[config.mk]
export PLATFORM = asap7
export DESIGN_NAME = barrel_shifter_pipe
export DESIGN_NICKNAME = d
export VERILOG_FILES = /design/src/rtl/barrel_shifter_pkg.sv /design/src/rtl/barrel_shifter_pipe_shift_stage.sv /design/src/rtl/barrel_shifter_pipe.sv
export SDC_FILE = /design/constraint.sdc
export NUM_CORES = 1
export LEC_CHECK = 0
export BUFFER_PORTS_ARGS = -buffer_cell BUFx2_ASAP7_75t_R
export CAP_MARGIN = 20
export CORE_MARGIN = 1
export CORE_UTILIZATION = 50
export CORNER = BC
export DETAILED_ROUTE_END_ITERATION = 10
export GPL_ROUTABILITY_DRIVEN = 0
export PLACE_DENSITY = 0.72
export SYNTH_ARGS = -nofsm -noshare
export SYNTH_HDL_FRONTEND = slang
export SYNTH_SLANG_ARGS = --single-unit
[constraint.sdc]
# times in ps, capacitances in fF
create_clock -name clk_i -period 175 [get_ports clk_i]
set_input_delay 8.75 -clock clk_i [delete_from_list [all_inputs] [get_ports clk_i]]
set_output_delay 8.75 -clock clk_i [all_outputs]
set_load 1 [all_outputs]
[src/rtl/barrel_shifter_pkg.sv]
// Shared op encoding and stage-count helper for the pipelined barrel shifter.
// Rotate support is selected by macro BARREL_SHIFTER_ROTATE_EN in the stage/top files.
package barrel_shifter_pkg;

  typedef enum logic [1:0] {
    OP_SLL = 2'b00,
    OP_SRL = 2'b01,
    OP_SRA = 2'b10,
    OP_ROR = 2'b11
  } op_e;

  function automatic int stage_count(input int width);
    return $clog2(width);
  endfunction

endpackage

[src/rtl/barrel_shifter_pipe_shift_stage.sv]
// One registered right-shift stage of the barrel shifter (distance DIST).
// Macro BARREL_SHIFTER_ROTATE_EN adds the ROR wrap-around path.
module shift_stage
  import barrel_shifter_pkg::*;
#(
  parameter int WIDTH   = 32,
  parameter int TAG_W   = 4,
  parameter int SHW     = 5,
  parameter int DIST    = 1,
  parameter int REV_OUT = 0
) (
  input  logic             clk_i,
  input  logic             rst_i,
  input  logic             flush_i,
  input  logic             load_i,
  input  logic             advance_i,
  input  logic [WIDTH-1:0] in_data_i,
  input  logic [SHW-1:0]   in_shamt_i,
  input  op_e              in_op_i,
  input  logic             in_fill_i,
  input  logic [TAG_W-1:0] in_tag_i,
  output logic             valid_o,
  output logic [WIDTH-1:0] data_o,
  output logic [SHW-1:0]   shamt_o,
  output op_e              op_o,
  output logic             fill_o,
  output logic [TAG_W-1:0] tag_o
);

  localparam int BIT = $clog2(DIST);

  logic             valid_r;
  logic [WIDTH-1:0] data_r;
  logic [SHW-1:0]   shamt_r;
  op_e              op_r;
  logic             fill_r;
  logic [TAG_W-1:0] tag_r;
  logic [WIDTH-1:0] shifted_s;
  logic [WIDTH-1:0] next_data_s;

  // Shift right by DIST when this stage's shamt bit is set.
  always_comb begin
    shifted_s = in_data_i;
    if (in_shamt_i[BIT]) begin
`ifdef BARREL_SHIFTER_ROTATE_EN
      if (in_op_i == OP_ROR) begin
        shifted_s = {in_data_i[DIST-1:0], in_data_i[WIDTH-1:DIST]};
      end else begin
        shifted_s = {{DIST{in_fill_i}}, in_data_i[WIDTH-1:DIST]};
      end
`else
      shifted_s = {{DIST{in_fill_i}}, in_data_i[WIDTH-1:DIST]};
`endif
    end else begin
      shifted_s = in_data_i;
    end
  end

  // The final stage undoes the entry bit-reversal so SLL leaves the pipe registered.
  always_comb begin
    next_data_s = shifted_s;
    if ((REV_OUT != 0) && (in_op_i == OP_SLL)) begin
      for (int i = 0; i < WIDTH; i++) begin
        next_data_s[i] = shifted_s[WIDTH-1-i];
      end
    end else begin
      next_data_s = shifted_s;
    end
  end

  // Stage registers: flush drops the valid, load wins over a simultaneous advance.
  always_ff @(posedge clk_i) begin
    if (rst_i) begin
      valid_r <= 1'b0;
      data_r  <= {WIDTH{1'b0}};
      shamt_r <= {SHW{1'b0}};
      op_r    <= OP_SLL;
      fill_r  <= 1'b0;
      tag_r   <= {TAG_W{1'b0}};
    end else if (flush_i) begin
      valid_r <= 1'b0;
    end else if (load_i) begin
      valid_r <= 1'b1;
      data_r  <= next_data_s;
      shamt_r <= in_shamt_i;
      op_r    <= in_op_i;
      fill_r  <= in_fill_i;
      tag_r   <= in_tag_i;
    end else if (advance_i) begin
      valid_r <= 1'b0;
    end
  end

  assign valid_o = valid_r;
  assign data_o  = data_r;
  assign shamt_o = shamt_r;
  assign op_o    = op_r;
  assign fill_o  = fill_r;
  assign tag_o   = tag_r;

endmodule

[src/rtl/barrel_shifter_pipe.sv]
// Pipelined barrel shifter (SLL/SRL/SRA, optional ROR) with valid/ready flow control.
// Define BARREL_SHIFTER_ROTATE_EN to make op 11 rotate right; otherwise it acts as SRL.
module barrel_shifter_pipe
  import barrel_shifter_pkg::*;
#(
  parameter int WIDTH = 32,
  parameter int TAG_W = 4
) (
  input  logic                     clk_i,
  input  logic                     rst_i,
  input  logic                     flush_i,
  input  logic                     in_valid_i,
  output logic                     in_ready_o,
  input  logic [WIDTH-1:0]         in_data_i,
  input  logic [$clog2(WIDTH)-1:0] in_shamt_i,
  input  logic [1:0]               in_op_i,
  input  logic [TAG_W-1:0]         in_tag_i,
  output logic                     out_valid_o,
  input  logic                     out_ready_i,
  output logic [WIDTH-1:0]         out_data_o,
  output logic [TAG_W-1:0]         out_tag_o
);

  localparam int L = stage_count(WIDTH);

  logic             valid_s [L];
  logic [WIDTH-1:0] data_s  [L];
  logic [L-1:0]     shamt_s [L];
  op_e              op_s    [L];
  logic             fill_s  [L];
  logic [TAG_W-1:0] tag_s   [L];
  logic [L-1:0]     adv_s;
  logic             ready_s;
  op_e              entry_op_s;
  logic [WIDTH-1:0] entry_data_s;
  logic             entry_fill_s;

  assign entry_op_s = op_e'(in_op_i);

  // Entry: SLL operands are bit-reversed so every stage only shifts right; SRA sign is captured here.
  always_comb begin
    entry_data_s = in_data_i;
    entry_fill_s = 1'b0;
    if (entry_op_s == OP_SLL) begin
      for (int i = 0; i < WIDTH; i++) begin
        entry_data_s[i] = in_data_i[WIDTH-1-i];
      end
    end else begin
      entry_data_s = in_data_i;
    end
    if (entry_op_s == OP_SRA) begin
      entry_fill_s = in_data_i[WIDTH-1];
    end else begin
      entry_fill_s = 1'b0;
    end
  end

  // Advance chain from the output back to stage 0.
  always_comb begin
    adv_s        = {L{1'b0}};
    adv_s[L-1]   = valid_s[L-1] & out_ready_i;
    for (int k = L - 2; k >= 0; k--) begin
      adv_s[k] = valid_s[k] & (~valid_s[k+1] | adv_s[k+1]);
    end
  end

  assign ready_s    = ~rst_i & ~flush_i & (~valid_s[0] | adv_s[0]);
  assign in_ready_o = ready_s;

  for (genvar k = 0; k < L; k++) begin : g_stage
    if (k == 0) begin : g_first
      shift_stage #(
        .WIDTH(WIDTH), .TAG_W(TAG_W), .SHW(L), .DIST(1), .REV_OUT(0)
      ) u_stage (
        .clk_i(clk_i), .rst_i(rst_i), .flush_i(flush_i),
        .load_i(in_valid_i & ready_s), .advance_i(adv_s[k]),
        .in_data_i(entry_data_s), .in_shamt_i(in_shamt_i), .in_op_i(entry_op_s),
        .in_fill_i(entry_fill_s), .in_tag_i(in_tag_i),
        .valid_o(valid_s[k]), .data_o(data_s[k]), .shamt_o(shamt_s[k]),
        .op_o(op_s[k]), .fill_o(fill_s[k]), .tag_o(tag_s[k])
      );
    end else begin : g_next
      shift_stage #(
        .WIDTH(WIDTH), .TAG_W(TAG_W), .SHW(L), .DIST(1 << k),
        .REV_OUT((k == L - 1) ? 1 : 0)
      ) u_stage (
        .clk_i(clk_i), .rst_i(rst_i), .flush_i(flush_i),
        .load_i(adv_s[k-1]), .advance_i(adv_s[k]),
        .in_data_i(data_s[k-1]), .in_shamt_i(shamt_s[k-1]), .in_op_i(op_s[k-1]),
        .in_fill_i(fill_s[k-1]), .in_tag_i(tag_s[k-1]),
        .valid_o(valid_s[k]), .data_o(data_s[k]), .shamt_o(shamt_s[k]),
        .op_o(op_s[k]), .fill_o(fill_s[k]), .tag_o(tag_s[k])
      );
    end
  end

  assign out_valid_o = valid_s[L-1];
  assign out_data_o  = data_s[L-1];
  assign out_tag_o   = tag_s[L-1];

endmodule

==> results of run 1 <==
critical path: stages, from the launching register on:
cell,delay (ps)
DFFHQNx2,50
BUFx6f,18
NOR3x1,15
NOR3x1,25
BUFx6f,22
OA211x2,32
AOI211x1,11
power by group through the flow:
stage                     Combinational (mW)  Sequential [mW]  Clock [mW]
after CTS                              0.467             1.85        1.51
after global routing                   0.505             1.85        1.57
after floorplan                        0.309             1.90           0
after detailed placement               0.367             1.91           0
after global placement                 0.364             1.91           0
final                                  0.487             1.85        1.50
how the worst max path moves through the flow:
stage | cells past startpoint | endpoint | slack (ps)
3_3_place_gp | 5 | g_stage[2].g_next.u_stage.data_o[14] | -6
2_1_floorplan | 6 | g_stage[1].g_next.u_stage.data_o[1] | -7
4_1_cts | 5 | g_stage[2].g_next.u_stage.data_o[0] | -18
5_1_grt | 6 | g_stage[1].g_next.u_stage.data_o[11] | -26
3_5_place_dp | 5 | g_stage[2].g_next.u_stage.data_o[4] | -8
6_report | 6 | g_stage[3].g_next.u_stage.data_o[12] | -26
logic make-up after synthesis:
logic type	after synthesis	share of synthesized area
AO/OA/AOI/OAI	494	0.361
buffers and inverters	239	0.0956
flip-flops	207	0.362
AND/OR/NAND/NOR	342	0.182
per-stage QoR:
stage	util	instances	total power, mW	cell area [sq um]	hold WS (ps)
floorplan	-	1282	2.21	167	14.3
global placement	0.527	1414	2.27	173	27.9
finish	0.603	1674	3.84	199	3.67
global route	0.603	1674	3.93	199	1.66
CTS	0.595	1657	3.83	196	0.230
detailed placement	0.527	1414	2.27	173	27.8
state kept, by name, indices dropped and copies added (netlist names):
name / flops
g_stage.g_first.u_stage.fill_o: 1
g_stage.g_first.u_stage.data_o: 32
g_stage.g_next.u_stage.op_o: 6
g_stage.g_next.u_stage.valid_o: 4
g_stage.g_next.u_stage.tag_o: 16
g_stage.g_first.u_stage.valid_o: 1
g_stage.g_first.u_stage.tag_o: 4
g_stage.g_first.u_stage.shamt_o: 4
g_stage.g_first.u_stage.op_o: 2
g_stage.g_next.u_stage.data_o: 128
g_stage.g_next.u_stage.shamt_o: 6
g_stage.g_next.u_stage.fill_o: 3
routing by layer:
layer	up-vias	track usage	routed length, um
M5	0	0.0143	63
M7	-	0	0
M1	4986	-	-
M3	591	0.210	1780
M6	0	0	0
M2	6665	0.221	1320
M4	66	0.0188	248
final cells by class:
class | count | share of cell area
Inverter | 82 | 0.0182
Multi-Input combinational cell | 837 | 0.461
Tap cell | 134 | 0.0197
Clock buffer | 43 | 0.0311
Sequential cell | 207 | 0.304
Timing Repair Buffer | 371 | 0.166
cell usage after synthesis:
master | instances | area share
AND2x2 | 33 | 0.017
AND2x4 | 2 | 0.0017
AND3x1 | 3 | 0.0016
AND4x1 | 1 | 0.00061
AO211x2 | 3 | 0.0042
AO21x1 | 111 | 0.058
AO21x2 | 1 | 0.00061
AOI211x1 | 109 | 0.11
AOI21x1 | 35 | 0.024
BUFx2 | 131 | 0.057
BUFx3 | 13 | 0.0068
BUFx4f | 7 | 0.0049
BUFx6f | 6 | 0.0052
DFFHQNx1 | 207 | 0.36
INVx1 | 82 | 0.021
NAND2x1 | 113 | 0.059
NOR2x1 | 11 | 0.0058
NOR3x1 | 4 | 0.0038
OA211x2 | 174 | 0.12
OA21x2 | 57 | 0.035
OAI21x1 | 4 | 0.0028
OR2x2 | 85 | 0.045
OR3x1 | 88 | 0.046
OR4x1 | 1 | 0.00061
OR5x1 | 1 | 0.00070
repair_timing:
item | CTS | global route
cloned | 11 | 9
hold buffers | 179 | 2
endpoints found under the setup margin | 108 | 200
gates resized for setup | 29 | 41
setup buffers | 10 | 6
pin swaps | 15 | 37
endpoints found under the hold margin | 106 | 2
==> results.tsv, run 1 <==
metric	value	unit
pre-CTS setup slack	-7.57	ps
first-pass detailed-route iteration total	4	
origin of the critical flop-to-flop path	g_stage[4].g_next.u_stage.valid_o	
clock power share	0.391	
R2R Path End	g_stage[3].g_next.u_stage.data_o[12]	
Sw Share	0.232	
Layout fillers	1527	
Netlist cell types	25	
I/O Buffers	85	
RSZ-0062 raised after global routing	true	
Critical Path Source	g_stage[4].g_next.u_stage.valid_o	
WS Path Type	flop to flop	
Area Overhead vs Synth	18.9	%
number of max-cap violations	0	
WP data arrival	255	ps
pin count of the biggest net entering global routing	142	
H-tree levels	1	
Max VDD drop	7.69	mV
DRC	0	
WHS Endpoint	g_stage[0].g_first.u_stage.op_o[0]	
Logic pwr share	0.127	
Clk Latency, worst-skew pair	74	ps
Congestion Overflow GR	0	
commonest non-fill, non-tap cell in the layout	BUFx2	
Worst Reg-to-Reg Cells	6	
Post-Synthesis Cells	1282	
worst hold path startpoint	in_op_i[0]	
sequential share of power	0.482	
routed vias/inst	7.35	
Ports	86	
syn_area_per_cell	0.130	sq um
setup_tns	-3343	ps
Worst Path Max Fanout	16	
Die X	20.3	um
Reg area	60.4	sq um
Slew @ Worst Pin	378	ps
Net Sw Power	0.892	mW
Int Pwr	2.95	mW
Final min period	201	ps
Slew Limit Fails	69	
R2R setup slack	-26	ps
Multi-input gate area	91.6	sq um
pwr/cell area	19400	nW/um^2
final setup fails	198	
Yosys Warn Count	1	
FP Rows	67	
synthesized cell area	167	sq um
Starting Density	0.507	
Hold Crit Class	input port to flop	
Die ar.	411	sq um
Leak Pwr	142	nW
hold path depth	6	
most frequent cells in the layout	BUFx2 (279), DFFHQNx1 (205), OA211x2 (174)	
Mapped Nets	1330	
status	complete, but fails checks	
core footprint	329	sq um
synthesis-stage register bit count	207	
Post-Route WL	3410	um
fin nets	1571	
Total GRT Usage	0.0965	
1st-iter DRT viols	405	
register area share after synthesis	0.362	
CTS max path bufs	3	
Setup Skew	7.32	ps
crit path launch type	flop	
post-DP HPWL	2070	um
CTS sink count	207	
final worst slack	-25.7	ps
Final Hold Fails	0	
CTS tree	built	
Slew headroom	-0.180	
chip height	20.3	um
DR vias	12300	
root buf cell	BUFx4	
first-pass GRT wire length	5410	um
cts bufs inserted	24	
vias in the first global route	11200	
Crit. End Element	flop	
Reg clk slew, reported paths	14	ps
failing checks	max-slew violations, negative setup slack	
wire per inst	2.04	um
ANT cells	0	
Final ANT Viol Nets	0	
Max Fclk	4.98	GHz
layout cell share with drive strength beyond 1	0.508	
data required time of the critical path	229	ps
Final period util	1.15	
No activity file was read; power rests on OpenSTA's default activity.
==> run 2, diff against run 1 <==
Settings changed: SLEW_MARGIN from default to 25.
Clock period 175 ps to 170 ps, I/O delays scaled along.
==> run 2 against run 1 <==
The flow finishes with violations (negative setup slack); clock power up 4%; final area rose by 0.54%; setup slack worse by 0.78 ps; non-clock buffer count up 8; combinational power grew 3%; global-route usage fell by 0.10 points; first-iteration DRC count shrank 17%; worst hold slack gained 1.2 ps.
==> results.tsv, run 2 (synthesized netlist as in run 1, its figures left out) <==
metric	value	unit	change
Reg area	60.4	sq um	about the same
Final min period	196	ps	-4.22 ps
Multi-input gate area	92.1	sq um	+0.59%
WP data arrival	259	ps	+4 ps
CTS max path bufs	3		unchanged
FP Rows	67		unchanged
Reg clk slew, reported paths	12	ps	-2 ps
failing checks	negative setup slack		
1st-iter DRT viols	335		-17%
Setup Skew	6.35	ps	-0.971 ps
DRC	0		unchanged
Final Hold Fails	0		unchanged
wire per inst	2.02	um	-0.62%
Area Overhead vs Synth	19.6	%	
CTS tree	built		
wire length on M2	1320	um	about the same
root buf cell	BUFx4		
Int Pwr	3.04	mW	+3.0%
commonest non-fill, non-tap cell in the layout	BUFx2		
Hold Crit Class	input port to flop		
routing usage on M2	0.220		-0.000653
Layout fillers	1553		+1.7%
I/O Buffers	85		unchanged
CTS sink count	207		unchanged
Min Hold Slack	4.86	ps	+1.19 ps
Total GRT Usage	0.0954		-0.00102
cts bufs inserted	24		unchanged
R2R Path End	g_stage[1].g_next.u_stage.tag_o[2]		
Sw Share	0.234		+0.00158
Congestion Overflow GR	0		unchanged
WS Path Type	flop to flop		
fin nets	1581		+0.64%
Ports	86		unchanged
M3 usage	0.207		-0.00285
R2R setup slack	-26	ps	about the same
crit path launch type	flop		
Final period util	1.16		+0.00892
Slew headroom	0.519		+0.699
max reg flops	128		unchanged
RSZ-0062 raised after global routing	true		
Crit. End Element	flop		
M3 Routed Length	1810	um	+2.0%
Worst Reg-to-Reg Cells	7		+1
vias in the first global route	11200		-0.35%
Final ANT Viol Nets	0		unchanged
Net Sw Power	0.927	mW	+3.9%
number of max-cap violations	0		unchanged
Clk Latency, worst-skew pair	72	ps	-2 ps
Worst Path Max Fanout	7		-9
final worst slack	-26.5	ps	-0.783 ps
H-tree levels	1		unchanged
DR vias	12200		-1.1%
core footprint	329	sq um	unchanged
post-DP HPWL	2110	um	+2.4%
final non-filler cell total	1683		+0.54%
sequential share of power	0.481		about the same
placed cell count	1416		+0.14%
data required time of the critical path	233	ps	+4 ps
total chip power	3.97	mW	+3.2%
Critical Path End	g_stage[1].g_next.u_stage.tag_o[2]		
routed vias/inst	7.23		-1.6%
Final Util	0.606		+0.00323
origin of the critical flop-to-flop path	g_stage[2].g_next.u_stage.valid_o		
grt M4 use	0.0192		+0.000381
Critical Path Source	g_stage[2].g_next.u_stage.valid_o		
Logic pwr share	0.126		about the same
pwr/cell area	19900	nW/um^2	+2.6%
Leak Pwr	143	nW	+0.34%
Slew @ Worst Pin	154	ps	-224 ps
Die ar.	411	sq um	unchanged
most frequent cells in the layout	BUFx2 (277), DFFHQNx1 (203), OA211x2 (174)		
Slew Limit Fails	0		-100%
pin count of the biggest net entering global routing	73		-49%
Die X	20.3	um	unchanged
Starting Density	0.507		unchanged
M4 WL post-DR	221	um	-11%
final setup fails	201		+1.5%
ANT cells	0		unchanged
first-pass GRT wire length	5350	um	-1.2%
first-pass detailed-route iteration total	4		unchanged
clock power share	0.393		+0.002
Most Crowded Layer GR	M2		
status	complete, but fails checks		
Max VDD drop	8.15	mV	+6.0%
layout cell share with drive strength beyond 1	0.514		+0.00609
chip height	20.3	um	unchanged
Max Fclk	5.09	GHz	+2.1%
Post-Route WL	3410	um	about the same
[run 2: cell count changes in the layout (fill, tap and decap cells not counted), sizes merged]
cell / before / now
AO211: 3 / 4
BUF: 414 / 419
AND2: 36 / 37
INV: 82 / 84
[run 2: final cells by class]
class / count / share of cell area
clock buffers: 40 / 0.0304
clock inverters: 2 / 0.000730
inverters: 82 / 0.0181
multi-input cells: 839 / 0.461
flip-flops and latches: 207 / 0.303
well taps: 134 / 0.0196
repair buffers: 379 / 0.167
[run 2: worst min path at each step]
stage	startpoint	slack [ps]	endpoint	cells past startpoint
6_report	in_data_i[27]	5	g_stage[0].g_first.u_stage.data_o[3]	5
2_1_floorplan	in_valid_i	14	g_stage[0].g_first.u_stage.valid_o	1
4_1_cts	flush_i	0.2	g_stage[4].g_next.u_stage.valid_o	6
5_1_grt	in_data_i[27]	0.5	g_stage[0].g_first.u_stage.data_o[3]	5
3_3_place_gp	in_valid_i	28	g_stage[0].g_first.u_stage.valid_o	2
3_5_place_dp	in_valid_i	28	g_stage[0].g_first.u_stage.valid_o	2
[run 2: routing by layer]
layer  vias up  share of wire
M1        5007              -
M2        6617           0.39
M3         485           0.53
M4          63          0.065
M5           0          0.015
M6           0              0
M7           -              0
[run 2: power by group through the flow]
stage / logic [mW] / registers, mW / clock network (mW)
final: 0.501 / 1.91 / 1.56
after CTS: 0.482 / 1.91 / 1.56
after global placement: 0.372 / 1.96 / 0
after global routing: 0.521 / 1.91 / 1.62
after floorplan: 0.318 / 1.96 / 0
after detailed placement: 0.375 / 1.96 / 0
[run 2: worst max-delay path, cell delays in order, from the launching register on]
cell and delay, ps:
DFFHQNx2 52, BUFx3 19, OR5x1 32, AND2x4 23
BUFx6f 17, BUFx12f 14, NAND2x1 9, OA211x2 21
[run 2: stage by stage]
stage          setup slack (ps)  cell area (sq um)  setup TNS [ps]
2_1_floorplan             -11.7                168            -427
3_3_place_gp              -13.0                173           -1018
3_5_place_dp              -15.9                173           -1212
4_1_cts                   -19.9                197           -2390
5_1_grt                   -31.1                200           -4071
6_report                  -26.5                200           -3189
[run 2: timing repair]
| item | CTS | global route |
|---|---|---|
| setup endpoints to repair | 154 | 204 |
| setup buffers | 16 | 3 |
| hold buffers | 183 | 0 |
| hold endpoints to repair | 131 | 0 |
| pin swaps | 9 | 18 |
| cloned | 12 | 11 |
| resized for setup | 38 | 36 |
==> run 3, diff against run 2 <==
Settings changed: CTS_BUF_LIST from default to BUFx8_ASAP7_75t_R.
==> run 3 against run 2 <==
The flow still finishes with violations (negative setup slack); via count shrank 0.78%; clock skew shrank 1.3 ps; sequential power is essentially flat; power shrank 3.0%; wire length shrank 1.5%; combinational power shrank 2%; fmax grew 4.1%; clock power shrank 7%; critical endpoint is now g_stage[0].g_first.u_stage.data_o[14]; highest routed layer unchanged.
==> results.tsv, run 3 (synthesized netlist as in run 1, its figures left out) <==
metric	value	unit	change
R2R Path End	g_stage[0].g_first.u_stage.data_o[14]		
chip height	20.3	um	unchanged
Slew @ Worst Pin	158	ps	+4.57 ps
Final Hold Fails	0		unchanged
Die ar.	411	sq um	unchanged
data required time of the critical path	217	ps	-16 ps
R2R setup slack	-19	ps	+8 ps
status	complete, but fails checks		
Worst Reg-to-Reg Cells	7		unchanged
Slew headroom	0.505		-0.0143
WHS Endpoint	g_stage[0].g_first.u_stage.data_o[14]		
ANT cells	0		unchanged
total chip power	3.85	mW	-3.0%
Congestion Overflow GR	0		unchanged
crit path launch type	flop		
final setup fails	180		-10%
setup_tns	-1575	ps	+1614 ps
DRC	0		unchanged
layout cell share with drive strength beyond 1	0.498		-0.0155
hold path depth	6		+1
pwr/cell area	19500	nW/um^2	-2.0%
Hold Crit Class	input port to flop		
fin nets	1553		-1.8%
Ports	86		unchanged
Crit. End Element	flop		
Final period util	1.11		-0.0455
WP data arrival	235	ps	-24 ps
wire per inst	2.03	um	+0.20%
vias in the first global route	11000		-1.4%
Slew Limit Fails	0		unchanged
H-tree levels	1		unchanged
Critical Path Source	g_stage[3].g_next.u_stage.valid_o		
routed vias/inst	7.30		+0.90%
CTS sink count	207		unchanged
first-pass GRT wire length	5310	um	-0.75%
I/O Buffers	85		unchanged
first-pass detailed-route iteration total	4		unchanged
RSZ-0062 raised after global routing	true		
post-DP HPWL	2110	um	unchanged
most frequent cells in the layout	BUFx2 (236), DFFHQNx1 (203), OA211x2 (174)		
Leak Pwr	143	nW	about the same
Area Overhead vs Synth	18.4	%	
Worst Path Max Fanout	7		unchanged
Min Hold Slack	2.88	ps	-1.99 ps
Post-Route WL	3360	um	-1.5%
commonest non-fill, non-tap cell in the layout	BUFx2		
cts bufs inserted	24		unchanged
1st-iter DRT viols	358		+6.9%
FP Rows	67		unchanged
Max VDD drop	6.29	mV	-23%
WS Path Type	flop to flop		
Starting Density	0.507		unchanged
Total GRT Usage	0.0948		-0.000592
pin count of the biggest net entering global routing	73		unchanged
Final min period	189	ps	-7.73 ps
Reg clk slew, reported paths	13	ps	about the same
Clk Latency, worst-skew pair	62	ps	-9 ps
number of max-cap violations	0		unchanged
failing checks	negative setup slack		
CTS tree	built		
origin of the critical flop-to-flop path	g_stage[3].g_next.u_stage.valid_o		
max reg flops	128		unchanged
Die X	20.3	um	unchanged
placed cell count	1416		unchanged
Final ANT Viol Nets	0		unchanged
final worst slack	-18.7	ps	+7.73 ps
Setup Skew	5.05	ps	-1.29 ps
root buf cell	BUFx8		
CTS max path bufs	3		unchanged
final non-filler cell total	1655		-1.7%
Max Fclk	5.30	GHz	+4.1%
worst hold path startpoint	in_data_i[15]		
core footprint	329	sq um	unchanged
DR vias	12100		-0.78%
run 3: cell type report:
type	count	area (sq um)
fillers	1560	132
multi-input cells	839	91.9
flip-flops and latches	207	60.4
repair buffers	351	32.1
clock buffers	29	5.07
well taps	134	3.91
inverters	82	3.62
clock inverters	13	0.685
run 3: what timing repair did:
| action | in CTS | in global routing |
|---|---|---|
| endpoints found under the setup margin | 146 | 200 |
| resized for setup | 65 | 33 |
| endpoints found under the hold margin | 49 | 0 |
| setup buffers | 12 | 12 |
| gates cloned | 17 | 8 |
| pin swaps | 20 | 27 |
| hold buffers | 152 | 0 |
run 3: worst max-delay path by stage:
stage	end	slack [ps]
finish	g_stage[0].g_first.u_stage.data_o[14]	-19
global route	g_stage[2].g_next.u_stage.data_o[27]	-24
CTS	g_stage[1].g_next.u_stage.data_o[2]	-14
detailed placement	g_stage[2].g_next.u_stage.data_o[12]	-16
global placement	g_stage[2].g_next.u_stage.data_o[12]	-13
floorplan	g_stage[1].g_next.u_stage.data_o[1]	-12
run 3: critical path, cell delays in order, from the launching register on:
cell,delay [ps]
DFFHQNx2,53
NOR3x2,17
AO211x2,22
BUFx6f,15
BUFx6f,15
BUFx12f,12
OR3x1,23
AOI21x1,9
run 3: layer usage:
metal | vias to the layer above | wire (um) | GRT usage
M7 | - | 0 | 0
M4 | 69 | 201 | 0.0184
M6 | 0 | 0 | 0
M1 | 4950 | - | -
M2 | 6627 | 1320 | 0.218
M3 | 431 | 1770 | 0.206
M5 | 0 | 63 | 0.0136
run 3: per-stage QoR:
step           instance area (sq um)  utilization  setup slack (ps)
3_3_place_gp                     173        0.527             -13.0
2_1_floorplan                    168            -             -11.7
4_1_cts                          195        0.592             -13.7
3_5_place_dp                     173        0.527             -15.9
5_1_grt                          198        0.601             -23.7
6_report                         198        0.601             -18.7
run 3: power breakdown:
part | internal (mW) | total [mW] | switching, mW
logic | 0.252 | 0.489 | 0.236
registers | 1.88 | 1.91 | 0.0248
clock network | 0.788 | 1.45 | 0.663
